$ cat config.mk
export PLATFORM = ihp-sg13g2
export DESIGN_NAME = seven_segment_counter_mux
export DESIGN_NICKNAME = d
export VERILOG_FILES = /design/src/rtl/seven_seg_pkg.sv /design/src/rtl/seven_segment_counter_mux_button_conditioner.sv /design/src/rtl/seven_segment_counter_mux.sv
export SDC_FILE = /design/constraint.sdc
export NUM_CORES = 1
export LEC_CHECK = 0
export BUFFER_PORTS_ARGS = -buffer_cell sg13g2_buf_2
export CAP_MARGIN = 10
export CORE_UTILIZATION = 65
export DETAILED_ROUTE_END_ITERATION = 10
export GPL_TIMING_DRIVEN = 0
export PLACE_DENSITY = 0.9
export SLEW_MARGIN = 10
export SYNTH_ARGS = -nofsm -noshare
export SYNTH_HDL_FRONTEND = slang
export SYNTH_SLANG_ARGS = --single-unit
$ cat constraint.sdc
create_clock -name CLK100MHZ -period 6.34 [get_ports CLK100MHZ]
set_input_delay 0.317 -clock CLK100MHZ [delete_from_list [all_inputs] [get_ports CLK100MHZ]]
set_output_delay 0.317 -clock CLK100MHZ [all_outputs]
set_load 0.01 [all_outputs]
$ cat src/rtl/seven_seg_pkg.sv
// Shared constants and helpers for the multiplexed seven-segment counter:
// active-low glyph table, blank pattern, digit limits and counter action encoding.
package seven_seg_pkg;

   // Segment order is {a,b,c,d,e,f,g}; a 0 lights the segment.
   localparam logic [0:15][6:0] GLYPH_TABLE = {
      7'b0000001,  // 0
      7'b1001111,  // 1
      7'b0010010,  // 2
      7'b0000110,  // 3
      7'b1001100,  // 4
      7'b0100100,  // 5
      7'b0100000,  // 6
      7'b0001111,  // 7
      7'b0000000,  // 8
      7'b0000100,  // 9
      7'b0001000,  // A
      7'b1100000,  // b
      7'b0110001,  // C
      7'b1000010,  // d
      7'b0110000,  // E
      7'b0111000   // F
   };

   localparam logic [6:0] SEG_BLANK = 7'b1111111;

   typedef enum logic [2:0] {
      ACT_NONE,
      ACT_CLEAR,
      ACT_LOAD,
      ACT_INC,
      ACT_DEC
   } count_act_e;

   function automatic logic [6:0] digit_to_seg(input logic [3:0] digit);
      return GLYPH_TABLE[digit];
   endfunction

   function automatic logic [3:0] digit_max(input logic decimal);
      return decimal ? 4'd9 : 4'hF;
   endfunction

endpackage

$ cat src/rtl/seven_segment_counter_mux_button_conditioner.sv
// Pushbutton front end: synchroniser, debounce filter and step-pulse generator
// with optional hold-to-repeat.
module button_conditioner #(
   parameter int DEBOUNCE_CYCLES     = 1_000_000,
   parameter int REPEAT_DELAY_CYCLES = 50_000_000,
   parameter int REPEAT_RATE_CYCLES  = 10_000_000,
   parameter bit REPEAT_EN           = 1'b0
) (
   input  logic clk,
   input  logic rst_n,
   input  logic raw,
   output logic level,
   output logic pulse
);

   localparam int DB_W    = (DEBOUNCE_CYCLES > 1) ? $clog2(DEBOUNCE_CYCLES) : 1;
   localparam int REP_MAX = (REPEAT_DELAY_CYCLES > REPEAT_RATE_CYCLES) ?
                            REPEAT_DELAY_CYCLES : REPEAT_RATE_CYCLES;
   localparam int REP_W   = (REP_MAX > 1) ? $clog2(REP_MAX) : 1;

   localparam logic [DB_W-1:0]  DB_LAST    = DB_W'(DEBOUNCE_CYCLES - 1);
   localparam logic [REP_W-1:0] DELAY_LAST = REP_W'(REPEAT_DELAY_CYCLES - 1);
   localparam logic [REP_W-1:0] RATE_LAST  = REP_W'(REPEAT_RATE_CYCLES - 1);

   logic             sync_a;
   logic             sync_b;
   logic [DB_W-1:0]  db_cnt;
   logic             level_d;
   logic [REP_W-1:0] rep_cnt;
   logic             repeating;

   always_ff @(posedge clk or negedge rst_n) begin
      if (!rst_n) begin
         sync_a <= 1'b0;
         sync_b <= 1'b0;
      end else begin
         sync_a <= raw;
         sync_b <= sync_a;
      end
   end

   // Accept a new level only after DEBOUNCE_CYCLES consecutive disagreeing samples.
   always_ff @(posedge clk or negedge rst_n) begin
      if (!rst_n) begin
         level  <= 1'b0;
         db_cnt <= '0;
      end else if (sync_b == level) begin
         db_cnt <= '0;
      end else if (db_cnt == DB_LAST) begin
         level  <= sync_b;
         db_cnt <= '0;
      end else begin
         db_cnt <= db_cnt + 1'b1;
      end
   end

   always_ff @(posedge clk or negedge rst_n) begin
      if (!rst_n) begin
         level_d   <= 1'b0;
         pulse     <= 1'b0;
         rep_cnt   <= '0;
         repeating <= 1'b0;
      end else begin
         level_d <= level;
         pulse   <= 1'b0;
         if (level && !level_d) begin
            pulse     <= 1'b1;
            rep_cnt   <= '0;
            repeating <= 1'b0;
         end else if (REPEAT_EN && level) begin
            if (!repeating && rep_cnt == DELAY_LAST) begin
               pulse     <= 1'b1;
               rep_cnt   <= '0;
               repeating <= 1'b1;
            end else if (repeating && rep_cnt == RATE_LAST) begin
               pulse   <= 1'b1;
               rep_cnt <= '0;
            end else begin
               rep_cnt <= rep_cnt + 1'b1;
            end
         end else begin
            rep_cnt   <= '0;
            repeating <= 1'b0;
         end
      end
   end

endmodule

$ cat src/rtl/seven_segment_counter_mux.sv
// Multi-digit hex/BCD up/down counter driven by debounced pushbuttons, with a
// time-multiplexed, optionally leading-zero-blanked seven-segment display.
module seven_segment_counter_mux
   import seven_seg_pkg::*;
#(
   parameter int DIGITS              = 4,
   parameter int DEBOUNCE_CYCLES     = 1_000_000,
   parameter int REPEAT_DELAY_CYCLES = 50_000_000,
   parameter int REPEAT_RATE_CYCLES  = 10_000_000,
   parameter int SCAN_CYCLES         = 100_000,
   parameter bit BLANK_LZ            = 1'b0
) (
   input  logic                  CLK100MHZ,
   input  logic                  CPU_RESETN,
   input  logic                  BTNU,
   input  logic                  BTND,
   input  logic                  BTNR,
   input  logic                  BTNL,
   input  logic [4*DIGITS-1:0]   SW,
   input  logic                  MODE,
   output logic                  CA,
   output logic                  CB,
   output logic                  CC,
   output logic                  CD,
   output logic                  CE,
   output logic                  CF,
   output logic                  CG,
   output logic [7:0]            AN,
   output logic [4*DIGITS-1:0]   COUNT,
   output logic                  WRAP
);

   localparam int PRE_W = (SCAN_CYCLES > 1) ? $clog2(SCAN_CYCLES) : 1;
   localparam int IDX_W = (DIGITS > 1) ? $clog2(DIGITS) : 1;
   localparam logic [PRE_W-1:0] PRE_LAST = PRE_W'(SCAN_CYCLES - 1);
   localparam logic [IDX_W-1:0] IDX_LAST = IDX_W'(DIGITS - 1);

   logic [1:0]          rst_pipe;
   logic                rst_n;
   logic                mode_a, mode_b, mode_d;
   logic                mode_change;
   logic                u_pulse, d_pulse, r_pulse, l_pulse;
   count_act_e          act;
   logic [3:0]          max_digit;
   logic [4*DIGITS-1:0] count;
   logic [4*DIGITS-1:0] inc_val, dec_val, load_val;
   logic                inc_carry, dec_borrow;
   logic                wrap;
   logic [PRE_W-1:0]    pre_cnt_p0;
   logic [IDX_W-1:0]    scan_idx_p0;
   logic [DIGITS-1:0]   lit;
   logic                seen;
   logic [3:0]          sel_digit;
   logic                sel_lit;
   logic [7:0]          an_next;
   logic [7:0]          an_p1;
   logic [6:0]          seg_p1;

   // Assert asynchronously, release two clocks after CPU_RESETN rises.
   always_ff @(posedge CLK100MHZ or negedge CPU_RESETN) begin
      if (!CPU_RESETN) rst_pipe <= 2'b00;
      else             rst_pipe <= {rst_pipe[0], 1'b1};
   end
   assign rst_n = rst_pipe[1];

   button_conditioner #(
      .DEBOUNCE_CYCLES(DEBOUNCE_CYCLES), .REPEAT_DELAY_CYCLES(REPEAT_DELAY_CYCLES),
      .REPEAT_RATE_CYCLES(REPEAT_RATE_CYCLES), .REPEAT_EN(1'b1)
   ) u_btn_up (.clk(CLK100MHZ), .rst_n(rst_n), .raw(BTNU), .level(), .pulse(u_pulse));

   button_conditioner #(
      .DEBOUNCE_CYCLES(DEBOUNCE_CYCLES), .REPEAT_DELAY_CYCLES(REPEAT_DELAY_CYCLES),
      .REPEAT_RATE_CYCLES(REPEAT_RATE_CYCLES), .REPEAT_EN(1'b1)
   ) u_btn_down (.clk(CLK100MHZ), .rst_n(rst_n), .raw(BTND), .level(), .pulse(d_pulse));

   button_conditioner #(
      .DEBOUNCE_CYCLES(DEBOUNCE_CYCLES), .REPEAT_DELAY_CYCLES(REPEAT_DELAY_CYCLES),
      .REPEAT_RATE_CYCLES(REPEAT_RATE_CYCLES), .REPEAT_EN(1'b0)
   ) u_btn_clear (.clk(CLK100MHZ), .rst_n(rst_n), .raw(BTNR), .level(), .pulse(r_pulse));

   button_conditioner #(
      .DEBOUNCE_CYCLES(DEBOUNCE_CYCLES), .REPEAT_DELAY_CYCLES(REPEAT_DELAY_CYCLES),
      .REPEAT_RATE_CYCLES(REPEAT_RATE_CYCLES), .REPEAT_EN(1'b0)
   ) u_btn_load (.clk(CLK100MHZ), .rst_n(rst_n), .raw(BTNL), .level(), .pulse(l_pulse));

   always_ff @(posedge CLK100MHZ or negedge rst_n) begin
      if (!rst_n) begin
         mode_a <= 1'b0;
         mode_b <= 1'b0;
         mode_d <= 1'b0;
      end else begin
         mode_a <= MODE;
         mode_b <= mode_a;
         mode_d <= mode_b;
      end
   end
   assign mode_change = mode_b ^ mode_d;
   assign max_digit   = digit_max(mode_b);

   // A radix change invalidates the current value, so it outranks every button.
   always_comb begin
      act = ACT_NONE;
      if (mode_change)            act = ACT_CLEAR;
      else if (r_pulse)           act = ACT_CLEAR;
      else if (l_pulse)           act = ACT_LOAD;
      else if (u_pulse && !d_pulse) act = ACT_INC;
      else if (d_pulse && !u_pulse) act = ACT_DEC;
   end

   always_comb begin
      inc_val    = count;
      dec_val    = count;
      load_val   = '0;
      inc_carry  = 1'b1;
      dec_borrow = 1'b1;
      for (int i = 0; i < DIGITS; i++) begin
         if (inc_carry) begin
            if (count[4*i +: 4] >= max_digit) begin
               inc_val[4*i +: 4] = 4'd0;
            end else begin
               inc_val[4*i +: 4] = count[4*i +: 4] + 4'd1;
               inc_carry = 1'b0;
            end
         end
         if (dec_borrow) begin
            if (count[4*i +: 4] == 4'd0) begin
               dec_val[4*i +: 4] = max_digit;
            end else begin
               dec_val[4*i +: 4] = count[4*i +: 4] - 4'd1;
               dec_borrow = 1'b0;
            end
         end
         load_val[4*i +: 4] = (SW[4*i +: 4] > max_digit) ? max_digit : SW[4*i +: 4];
      end
   end

   always_ff @(posedge CLK100MHZ or negedge rst_n) begin
      if (!rst_n) begin
         count <= '0;
         wrap  <= 1'b0;
      end else begin
         wrap <= 1'b0;
         case (act)
            ACT_CLEAR: count <= '0;
            ACT_LOAD:  count <= load_val;
            ACT_INC: begin
               count <= inc_val;
               wrap  <= inc_carry;
            end
            ACT_DEC: begin
               count <= dec_val;
               wrap  <= dec_borrow;
            end
            default: ;
         endcase
      end
   end

   // Stage p0: prescaler and scan index.
   always_ff @(posedge CLK100MHZ or negedge rst_n) begin
      if (!rst_n) begin
         pre_cnt_p0  <= '0;
         scan_idx_p0 <= '0;
      end else if (pre_cnt_p0 == PRE_LAST) begin
         pre_cnt_p0  <= '0;
         scan_idx_p0 <= (scan_idx_p0 == IDX_LAST) ? '0 : scan_idx_p0 + 1'b1;
      end else begin
         pre_cnt_p0 <= pre_cnt_p0 + 1'b1;
      end
   end

   always_comb begin
      seen = 1'b0;
      lit  = '0;
      for (int i = DIGITS - 1; i >= 0; i--) begin
         if (count[4*i +: 4] != 4'd0) seen = 1'b1;
         lit[i] = seen || (i == 0) || !BLANK_LZ;
      end
      sel_digit = 4'd0;
      sel_lit   = 1'b0;
      an_next   = 8'hFF;
      for (int i = 0; i < DIGITS; i++) begin
         if (scan_idx_p0 == IDX_W'(i)) begin
            sel_digit  = count[4*i +: 4];
            sel_lit    = lit[i];
            an_next[i] = 1'b0;
         end
      end
   end

   // Stage p1: anode and cathode registers load together so digits never ghost.
   always_ff @(posedge CLK100MHZ or negedge rst_n) begin
      if (!rst_n) begin
         an_p1  <= 8'hFE;
         seg_p1 <= digit_to_seg(4'd0);
      end else begin
         an_p1  <= an_next;
         seg_p1 <= sel_lit ? digit_to_seg(sel_digit) : SEG_BLANK;
      end
   end

   assign {CA, CB, CC, CD, CE, CF, CG} = seg_p1;
   assign AN    = an_p1;
   assign COUNT = count;
   assign WRAP  = wrap;

endmodule

==> impl_metrics.yaml, run 1 <==
status:
  status: "finished, final reports clean"
floorplanning:
  rows: 45
  fp.dieH_um: 207
  die_w_um: 207
  core-area_mm2: 0.0291
  ios: 55
  dieArea_mm2: 0.0426
  start_util_pct: 65.8
  tap_cells: 0
synth:
  synth_xor_area_share_pct: 11.4
  syn-cell-area_mm2: 0.0191
  muxShareOfSynthArea_pct: 1.27
  synth_warnings: 1
  synth-seq-area-share_pct: 52.8
  synth_simple_gate_area_share_pct: 23.6
  syn_inst: 1105
  ys_types: 37
  synth_seq_cells: 206
  synth_compound_area_share_pct: 5.89
  synth_comb_area_leader: "simple AND/OR/NAND/NOR gates"
  synth_area_per_cell_um2: 17.3
sta:
  fin_crit_ns: 1.61
  fanout_violations: 0
  post-route-period-util_pct: 25.3
  drv_slew: 0
  worst_slew_pin_slew_ns: 0.327
  finalSetupViolCount: 0
  fmax_mhz: 623
  relSlewSlack_pct: 87.0
  rsz0062_at_grt: "no"
  tns_ns: 0
  clock_skew_ns: 0.0101
  hold_viol: 0
  holdWs_ns: 0.0989
pwr:
  internal_power_w: 0.00250
  vdd_drop_max_mv: 5.04
  power_frac_comb_pct: 2.8
  netSwitchingPower_w: 0.000425
  switching_share_pct: 14.5
  p_leak_nw: 616
  cellPowerDensity_mw_per_mm2: 136
  power_frac_seq_pct: 60.8
  p_clk_share_pct: 36.3
finish:
  diodes: 0
  utilization_pct: 73.8
  syn2layout_area_growth_pct: 12.2
  num-nets-final: 1277
  final_common_cell: "dfrbpq_1"
  final_cells: 1255
  drive_gt1_share_pct: 11.4
  final_cell_mix: "206 x dfrbpq_1, 171 x nor2_1, 95 x buf_1, 82 x xnor2_1, 81 x buf_2"
global_routing:
  grtUsageTotal_pct: 9.62
  grt_max_degree: 9
  grt_pass1_vias: 8073
  grt_pass1_wl_um: 50400
  grt_overflow_total: 0
  antenna_found_initial: 0
clocking:
  clk_path_buf_depth: 3
  insertion_delay_ns: 0.31
  cts_setup_buffers: 0
  cts-htree-levels: 2
  cts_tree: "done"
  clkTransAtPathRegs_ns: 0.03
  cts_resized: 0
  ctsHoldBuffers: 0
  cts-root-buf: "buf_8"
  cts_buffers: 31
  clock-sinks: 206
detailed_routing:
  wl_per_cell_um: 24.7
  routed_wl_um: 31000
  drc: 0
  vias_per_cell: 6.49
  ant_nets: 0
  firstDrtPassIters: 5
  drt-initial-drc-count: 581
  vias: 8147
placement:
  hpwl_um: 22300
  gp_congestion: 0.459
  place.port_buffers: 50
  placed_cells: 1221
critical_path:
  arrival_ns: 1.79
  critPathTopFamily: "buffers and inverters"
  path_max_fanout: 8
  cp-end-kind: "register"
  critPathRequiredTime_ns: 6.52
  start_kind: "register"
  cp_cell_sequence: "buf_2 -> buf_4 -> buf_1 -> buf_2 -> buf_1 -> nor2b_1 -> a21oi_1 -> or2_1 -> a221oi_1 -> o21ai_1"
  cp_slowest_cell: "dfrbpq_1"
  critPathKind: "reg -> reg"
  critPathMaxStageDelay_ns: 0.18
  worst-path-buf-inv: 5
job:
  maxCapViolCount: 0
min_path:
  hold_class: "in -> reg"
==> cells by family after synthesis <==
| logic type | after synthesis |
|---|---|
| simple gates | 505 |
| flops | 206 |
| xor+xnor | 150 |
| buf+inv | 125 |
| compound gates | 109 |
| mux | 9 |
| other cells | 1 |
==> metal layers <==
| layer | vias up | global-route usage [%] | wire [µm] |
|---|---|---|---|
| Metal3 | 261 | 13.7 | 12300 |
| Metal5 | - | 0 | 25 |
| Metal2 | 3741 | 26.0 | 17500 |
| Metal1 | 4141 | - | - |
| Metal4 | 4 | 0.0730 | 1190 |
==> sequential cells by signal, summed over array words and instances (netlist names), 4 cells and up <==
register,count
u_btn_down.rep_cnt,26
u_btn_up.rep_cnt,26
u_btn_clear.db_cnt,20
u_btn_down.db_cnt,20
u_btn_load.db_cnt,20
u_btn_up.db_cnt,20
pre_cnt_p0,17
COUNT,16
seg_p1,7
AN,4
==> cells in the mapped netlist (all sizes together) <==
master    n  share of area [%]
a21o      9               0.60
a21oi    27                1.4
a221oi   13               0.99
a22oi    10               0.57
and2     30                1.4
and3      4               0.27
and4     15                1.1
buf      73                3.5
dfrbpq  206                 53
inv      52                1.5
mux2      5               0.47
mux4      4               0.80
nand2    80                3.1
nand2b   17               0.81
nand3    54                2.6
nand3b    8               0.53
nand4    30                1.7
nor2    173                6.6
nor2b    16               0.76
nor3     29                1.6
nor4     27                1.9
o21ai    50                2.4
or2      15               0.72
or3       2               0.13
or4       5               0.38
tiehi     1              0.038
xnor2    82                6.2
xor2     68                5.2
==> power groups by stage <==
stage                     logic [W]  registers, W  clock network [W]
after floorplan           0.0000379       0.00182                  0
after global placement    0.0000562       0.00183                  0
after detailed placement  0.0000817       0.00179                  0
after CTS                 0.0000824       0.00178            0.00107
after global routing      0.0000906       0.00178            0.00111
final                     0.0000831       0.00178            0.00106
==> through the flow <==
step                      setup WS, ns  power [W]  area [µm²]
after floorplan                   2.53    0.00186       19100
after global placement            1.38    0.00189       19600
after detailed placement          4.78    0.00187       20100
after CTS                         4.78    0.00293       21400
after global routing              4.66    0.00298       21400
final                             4.73    0.00292       21400
==> area by class of cell <==
| type | count | area [µm²] |
|---|---|---|
| Tie cell | 5 | 36.3 |
| Multi-Input combinational cell | 773 | 8060 |
| Buffer | 73 | 679 |
| Inverter | 52 | 283 |
| Sequential cell | 206 | 10100 |
| Timing Repair Buffer | 112 | 904 |
| Clock buffer | 33 | 1390 |
| Clock inverter | 1 | 7.26 |
| Fill cell | 1205 | 7620 |
==> path summary, 6_finish.rpt <==
| check | end | slack [ns] | cells past startpoint | start |
|---|---|---|---|---|
| max | COUNT[5] | 4.73 | 10 | mode_b |
| min in group asynchronous | rst_pipe[0] | 0.19 | 1 | CPU_RESETN |
| max reg2reg | COUNT[5] | 4.73 | 10 | mode_b |
| max in group asynchronous | u_btn_clear.pulse | 5.02 | 5 | rst_pipe[1] |
| min | u_btn_clear.sync_a | 0.1 | 1 | BTNR |
| min reg2reg | u_btn_load.sync_b | 0.19 | 0 | u_btn_load.sync_a |
(Power assumes the default switching activity.)
==> run 2, diff against run 1 <==
--- a/config.mk
+++ b/config.mk
@@ -5,12 +5,13 @@
 export SDC_FILE = /design/constraint.sdc
 export NUM_CORES = 1
 export LEC_CHECK = 0
+export ABC_AREA = 1
 export BUFFER_PORTS_ARGS = -buffer_cell sg13g2_buf_2
 export CAP_MARGIN = 10
-export CORE_UTILIZATION = 65
+export CORE_UTILIZATION = 60
 export DETAILED_ROUTE_END_ITERATION = 10
 export GPL_TIMING_DRIVEN = 0
-export PLACE_DENSITY = 0.9
+export PLACE_DENSITY = 0.85
 export SLEW_MARGIN = 10
 export SYNTH_ARGS = -nofsm -noshare
 export SYNTH_HDL_FRONTEND = slang
==> constraint.sdc (replaced) <==
create_clock -name CLK100MHZ -period 1.6 [get_ports CLK100MHZ]
set_input_delay 0.08 -clock CLK100MHZ [delete_from_list [all_inputs] [get_ports CLK100MHZ]]
set_output_delay 0.08 -clock CLK100MHZ [all_outputs]
set_load 0.01 [all_outputs]
==> run 2 against run 1 <==
The run now ends with setup timing unresolved. Final area up 7.3%. Critical path type unchanged. Non-clock buffer count up 211. Critical path depth up 8. Register-to-register slack worse by 5.1 ns. Largest cell class unchanged.
==> impl_metrics.yaml, run 2 <==
finish:
  syn2layout_area_growth_pct: 29.7
  fin_area_mm2: 0.0230
  fillers: 965
  drive_gt1_share_pct: 22.7
  multi_input_area_mm2: 0.00715
  reg_top3: "u_btn_down.rep_cnt x26, u_btn_up.rep_cnt x26"
  num-nets-final: 1569
  utilization_pct: 79.0
  regArea_mm2: 0.0101
  final_common_cell: "buf_1"
  diodes: 0
  final_cells: 1547
  final_cell_mix: "304 x buf_1, 184 x dfrbpq_1, 173 x nor2_1, 147 x inv_1, 91 x nor3_1"
floorplanning:
  start_util_pct: 60.9
  tap_cells: 0
  die_w_um: 207
  dieArea_mm2: 0.0428
  core-area_mm2: 0.0291
  fp.dieH_um: 207
  rows: 45
  ios: 55
synth:
  synth_common_cells: "211 x nor2_1, 206 x dfrbpq_1, 180 x inv_1, 128 x nor3_1, 114 x nand2_1"
  synth_warnings: 1
  synth-seq-area-share_pct: 56.9
  synth.top_cell.area_share_pct: 56.9
  synth_xor_area_share_pct: 1.64
  synth_comb_area_leader: "simple AND/OR/NAND/NOR gates"
  synth_most_common_cell: "nor2_1"
  synth_compound_area_share_pct: 5.56
  synth_seq_cells: 206
  synth-main-ff-cell: "dfrbpq_1"
  yosysTopAreaCell: "dfrbpq_1"
  muxShareOfSynthArea_pct: 0.614
  syn-cell-area_mm2: 0.0177
  yosys-top-cells-area: "dfrbpq_1 57%, nor2_1 8.6%, nor3_1 6.5%, inv_1 5.5%, nand2_1 4.7%"
  ys_types: 30
  synth_area_per_cell_um2: 15.6
  syn_inst: 1134
  synth_simple_gate_area_share_pct: 28.8
clocking:
  cts_buffers: 31
  cts-root-buf: "buf_8"
  insertion_delay_ns: 0.30
  clkTransAtPathRegs_ns: 0.03
  cts-htree-levels: 2
  cts_tree: "done"
  clock-sinks: 206
  clk_path_buf_depth: 3
sta:
  worst_slew_pin_slew_ns: 0.368
  fin_ws_ns: -0.400
  post-route-period-util_pct: 125
  finalSetupViolCount: 56
  rsz0062_at_grt: "yes"
  fmax_mhz: 500
  relSlewSlack_pct: 85.3
  clock_skew_ns: 0.00901
  fanout_violations: 0
  hold_viol: 0
  drv_slew: 0
  fin_crit_ns: 2.00
critical_path:
  critPathKind: "reg -> reg"
  start_kind: "register"
  reg2reg_to: "u_btn_clear.db_cnt[19]"
  critPathLaunch: "u_btn_clear.db_cnt[1]"
  rrSetupSlack_ns: -0.40
  path_max_fanout: 4
  reg2regPathDepth: 18
  critPathRequiredTime_ns: 1.77
  r2r-start: "u_btn_clear.db_cnt[1]"
  arrival_ns: 2.17
  cp-end-kind: "register"
global_routing:
  antenna_found_initial: 0
  grt_pass1_wl_um: 63500
  grt_max_degree: 9
  grtUsageTotal_pct: 12.5
  grt_pass1_vias: 9469
  grt_overflow_total: 0
detailed_routing:
  vias_per_cell: 6.87
  drt-metal2-wl_um: 22000
  firstDrtPassIters: 5
  wl_metal3_um: 17600
  vias: 10630
  wl_per_cell_um: 30.7
  routed_wl_um: 47500
  ant_nets: 0
  drc: 0
  wl_metal4_um: 7820
  top_layer: "Metal5"
  drt-initial-drc-count: 1187
placement:
  placed_cells: 1233
  placed_cell_area_mm2: 0.0186
  hpwl_um: 20600
  pre_cts_ws_ns: -0.605
  gp_congestion: 0.451
  place.port_buffers: 50
pwr:
  power_frac_comb_pct: 2.8
  internal_power_w: 0.00989
  switching_share_pct: 15.6
  power_frac_seq_pct: 60.1
  p_clk_share_pct: 37.1
  netSwitchingPower_w: 0.00183
  vdd_drop_max_mv: 6.63
  cellPowerDensity_mw_per_mm2: 509
  p_total_w: 0.0117
  p_leak_nw: 579
min_path:
  hold_depth: 3
  hp-start: "SW[1]"
  hold_class: "in -> reg"
  min_to: "COUNT[1]"
status:
  status: "complete, but fails checks"
  violations: "setup timing"
job:
  maxCapViolCount: 0
-- run 2: repair_timing --
action                                  4_1_cts  5_1_grt
cloned                                        0        0
resized for setup                            80      142
pin swaps                                    60       85
endpoints found under the setup margin       62       99
endpoints found under the hold margin         7        0
hold buffers                                  6        0
setup buffers                               255      149
-- run 2: critical path, stage by stage (launching register included) --
cell	delay, ns
dfrbpq_2	0.19
nand3_1	0.14
nor2b_2	0.10
nand2_2	0.08
nor2b_2	0.09
nand2_2	0.09
nor2b_2	0.10
nand2_2	0.09
nor2b_2	0.08
nand2_2	0.07
nor3_2	0.15
nand2_2	0.10
nor2_2	0.10
nand2_2	0.08
nor2_2	0.11
buf_1	0.12
nand2_2	0.06
nand2_2	0.05
a21oi_2	0.07
-- run 2: cell type report --
class                      count  area share [%]
buffer                        19           0.694
clock buffer                  33            6.03
clock inverter                 1          0.0315
inverter                     180            4.66
multi-input combinational    726            31.1
sequential                   206            44.0
tie                            5           0.158
timing repair buffer         377            13.3
-- run 2: power by group through the flow --
stage / clock network, W / logic, W / registers (W)
floorplan: 0 / 0.0000964 / 0.00716
global placement: 0 / 0.000158 / 0.00719
detailed placement: 0 / 0.000252 / 0.00709
CTS: 0.00425 / 0.000277 / 0.00704
global route: 0.00449 / 0.000355 / 0.00704
finish: 0.00435 / 0.000331 / 0.00704
-- run 2: routing by layer --
metal / vias up / track usage (%)
Metal5: - / 0.0662
Metal4: 12 / 1.74
Metal3: 1053 / 16.3
Metal2: 4910 / 34.1
Metal1: 4655 / -
-- run 2: worst max-delay path by stage --
stage                                  end  slack [ns]  depth (start not counted)
finish              u_btn_clear.db_cnt[19]       -0.40                         18
global route        u_btn_clear.db_cnt[19]       -0.50                         18
CTS                   u_btn_up.rep_cnt[25]       -0.12                         12
detailed placement                COUNT[6]       -0.61                         13
global placement            pre_cnt_p0[11]       -1.13                          0
floorplan                            AN[0]       -0.52                          0
-- run 2: per-stage QoR --
step	hold slack (ns)	setup TNS (ns)
after floorplan	0.112	-107.05
after global placement	0.171	-230.04
after detailed placement	0.171	-16.30
after CTS	0.00651	-1.18
after global routing	0.0133	-14.06
final	0.0207	-8.04
-- run 2: logic make-up after synthesis --
family / Yosys count
AND/OR/NAND/NOR: 597
flip-flops: 206
buffers and inverters: 201
AO/OA/AOI/OAI: 103
XOR/XNOR: 20
multiplexers: 6
other: 1
==> run 3, diff against run 2 <==
--- a/config.mk
+++ b/config.mk
@@ -7,7 +7,6 @@
 export LEC_CHECK = 0
 export ABC_AREA = 1
 export BUFFER_PORTS_ARGS = -buffer_cell sg13g2_buf_2
-export CAP_MARGIN = 10
 export CORE_UTILIZATION = 60
 export DETAILED_ROUTE_END_ITERATION = 10
 export GPL_TIMING_DRIVEN = 0
@@ -15,4 +14,5 @@
 export SLEW_MARGIN = 10
 export SYNTH_ARGS = -nofsm -noshare
 export SYNTH_HDL_FRONTEND = slang
+export SYNTH_HIERARCHICAL = 1
 export SYNTH_SLANG_ARGS = --single-unit
==> run 3 against run 2 <==
The flow still finishes with violations (setup timing). Synthesized cell count grew 1.8%. Flip-flop and latch count unchanged. Global-route usage shrank 2.1 points. First-iteration DRC count fell by 46%. Worst hold slack better by 0.020 ns. Cell count down 3.4%. Highest routed layer is now Metal4.
==> impl_metrics.yaml, run 3 <==
detailed_routing:
  drc: 0
  drt-initial-drc-count: 636
  vias: 9218
  firstDrtPassIters: 5
  vias_per_cell: 6.17
  wl_per_cell_um: 23.6
  routed_wl_um: 35300
  ant_nets: 0
sta:
  post-route-period-util_pct: 117
  relSlewSlack_pct: 89.4
  finalSetupViolCount: 23
  holdWs_ns: 0.0405
  fmax_mhz: 536
  rsz0062_at_grt: "yes"
  drv_slew: 0
  worst_slew_pin_slew_ns: 0.267
  fin_ws_ns: -0.267
  fin_crit_ns: 1.87
  hold_viol: 0
  tns_ns: -1.90
  fanout_violations: 0
  clock_skew_ns: 0.00840
clocking:
  clock-sinks: 206
  cts_tree: "done"
  clk_path_buf_depth: 3
  clkTransAtPathRegs_ns: 0.03
  cts-htree-levels: 2
  cts_buffers: 31
  insertion_delay_ns: 0.30
  cts-root-buf: "buf_8"
synth:
  synth-seq-area-share_pct: 56.2
  synth_common_cells: "206 x dfrbpq_1, 200 x inv_1, 189 x nor2_1, 123 x nand2_1, 115 x nor3_1"
  synth_area_per_cell_um2: 15.6
  synth_most_common_cell: "dfrbpq_1"
  synth_warnings: 7
  yosysTopAreaCell: "dfrbpq_1"
  syn-cell-area_mm2: 0.0180
  syn_inst: 1154
  synth-main-ff-cell: "dfrbpq_1"
  synth_seq_cells: 206
  yosys-top-cells-area: "dfrbpq_1 56%, nor2_1 7.6%, inv_1 6.1%, nor3_1 5.8%, nand2_1 5.0%"
  ys_types: 31
  synth.top_cell.area_share_pct: 56.2
critical_path:
  cp-end-kind: "register"
  critPathMaxStageDelay_ns: 0.19
  critPathTopFamily: "simple AND/OR/NAND/NOR gates"
  cp_slowest_cell: "dfrbpq_2"
  arrival_ns: 2.04
  critPathKind: "reg -> reg"
  worst-path-buf-inv: 1
  path_max_fanout: 5
  start_kind: "register"
  cp_cell_sequence: "nand3_1 -> nor2b_2 -> nand2_2 -> nor2b_2 -> nand2_2 -> nor2b_2 -> nand2_2 -> nor2b_2 -> nand2_2 -> nor2b_2 -> nand2_2 -> nor2b_2 -> nand2_2 -> nor2_2 -> buf_2 -> o21ai_1 -> nor2b_1"
  critPathRequiredTime_ns: 1.77
finish:
  drive_gt1_share_pct: 18.0
  diodes: 0
  num-nets-final: 1517
  final_cell_mix: "234 x buf_1, 187 x dfrbpq_1, 184 x inv_1, 169 x nor2_1, 105 x nand2_1"
  reg_top3: "u_btn_down/rep_cnt x26, u_btn_up/rep_cnt x26"
  syn2layout_area_growth_pct: 23.6
  final_common_cell: "buf_1"
floorplanning:
  start_util_pct: 61.3
  ios: 55
  die_w_um: 208
  core-area_mm2: 0.0293
  rows: 45
  fp.dieH_um: 208
  dieArea_mm2: 0.0433
  tap_cells: 0
pwr:
  netSwitchingPower_w: 0.00174
  power_frac_seq_pct: 60.7
  p_leak_nw: 612
  switching_share_pct: 14.9
  vdd_drop_max_mv: 5.96
  internal_power_w: 0.00994
  p_clk_share_pct: 36.1
  cellPowerDensity_mw_per_mm2: 526
  power_frac_comb_pct: 3.3
global_routing:
  grt_pass1_vias: 8780
  grt_max_degree: 9
  antenna_found_initial: 0
  grtUsageTotal_pct: 10.4
  grt_pass1_wl_um: 54400
  grt_overflow_total: 0
job:
  maxCapViolCount: 0
status:
  violations: "setup timing"
  status: "complete, but fails checks"
min_path:
  hold_class: "in -> reg"
placement:
  gp_congestion: 0.450
  place.port_buffers: 50
  hpwl_um: 21700
==> run 3: cell types whose count changed after synthesis, sizes merged, moves of 4 or more <==
cell / before / now
a21oi: 25 / 33
a22oi: 20 / 24
and3: 7 / 2
buf: 21 / 13
inv: 180 / 200
nand2: 123 / 135
nand2b: 4 / 11
nor2: 217 / 195
xnor2: 14 / 10
==> run 3: through the flow <==
stage | cell area [µm²] | power [W] | setup slack (ns) | utilization [%] | std cells
after CTS | 21700 | 0.0117 | -0.0842 | 74.1 | 1475
after detailed placement | 18800 | 0.00747 | -0.371 | 64.1 | 1256
after global placement | 18400 | 0.00747 | -1.15 | 62.9 | 1208
after global routing | 22200 | 0.0119 | -0.393 | 75.7 | 1495
after floorplan | 18000 | 0.00735 | -0.524 | - | 1158
final | 22200 | 0.0117 | -0.267 | 75.7 | 1495
==> run 3: per-layer routing <==
metal / wire length, µm / GRT usage, % / up-vias
Metal1: - / - / 4574
Metal2: 18900 / 27.6 / 4211
Metal3: 13700 / 14.3 / 433
Metal4: 2660 / 1.06 / 0
Metal5: 0 / 0 / -
==> run 3: power by group through the flow <==
stage	registers, W	clock network [W]	logic (W)
after detailed placement	0.00713	0	0.000338
after floorplan	0.00720	0	0.000150
after global placement	0.00723	0	0.000239
after CTS	0.00708	0.00422	0.000359
final	0.00708	0.00421	0.000380
after global routing	0.00708	0.00442	0.000418
==> run 3: layout make-up <==
class	instances	area [µm²]
plain buffers	13	96.2
clock buffers	33	1390
clock inverters	1	7.26
fillers	1129	7110
inverters	200	1120
multi-input cells	734	7000
flip-flops and latches	206	10100
tie cells	5	36.3
repair buffers	303	2430
==> run 3: path summary, 6_finish.rpt <==
kind                               startpoint  cells past startpoint  slack (ns)              endpoint
max reg2reg                u_btn_up/db_cnt[2]                     17       -0.27   u_btn_up/db_cnt[16]
min in group asynchronous          CPU_RESETN                      2        0.31           rst_pipe[1]
min reg2reg                 u_btn_down/sync_a                      0        0.19     u_btn_down/sync_b
max                        u_btn_up/db_cnt[2]                     17       -0.27   u_btn_up/db_cnt[16]
min                                     SW[3]                      3        0.04              COUNT[3]
max in group asynchronous         rst_pipe[1]                      5        0.41  u_btn_load/db_cnt[6]
==> run 3: kinds of logic (layout without fill, tap and decap cells) <==
group	count (synthesis)	in the layout	synth area share [%]
other	1	5	0.0404
buffers and inverters	213	550	6.59
xor gates and xnor gates	17	17	1.37
muxes	6	6	0.606
AOI/OAI and AO/OA	115	115	6.15
and+or+nand+nor	596	596	29.0
DFF	206	206	56.2
==> run 3: repair_timing <==
item,4_1_cts,5_1_grt
gates cloned,0,0
hold endpoints to repair,7,1
hold buffers,6,1
gates resized for setup,39,85
setup buffers,183,70
pin swaps,49,71
endpoints found under the setup margin,53,90
==> run 3: tightest hold or removal path: cells and delay by family <==
| family | cells | cell delay (ns) |
|---|---|---|
| AND/OR/NAND/NOR | 1 | 0.05 |
| buffers and inverters | 1 | 0.07 |
| AO/OA/AOI/OAI | 1 | 0.08 |
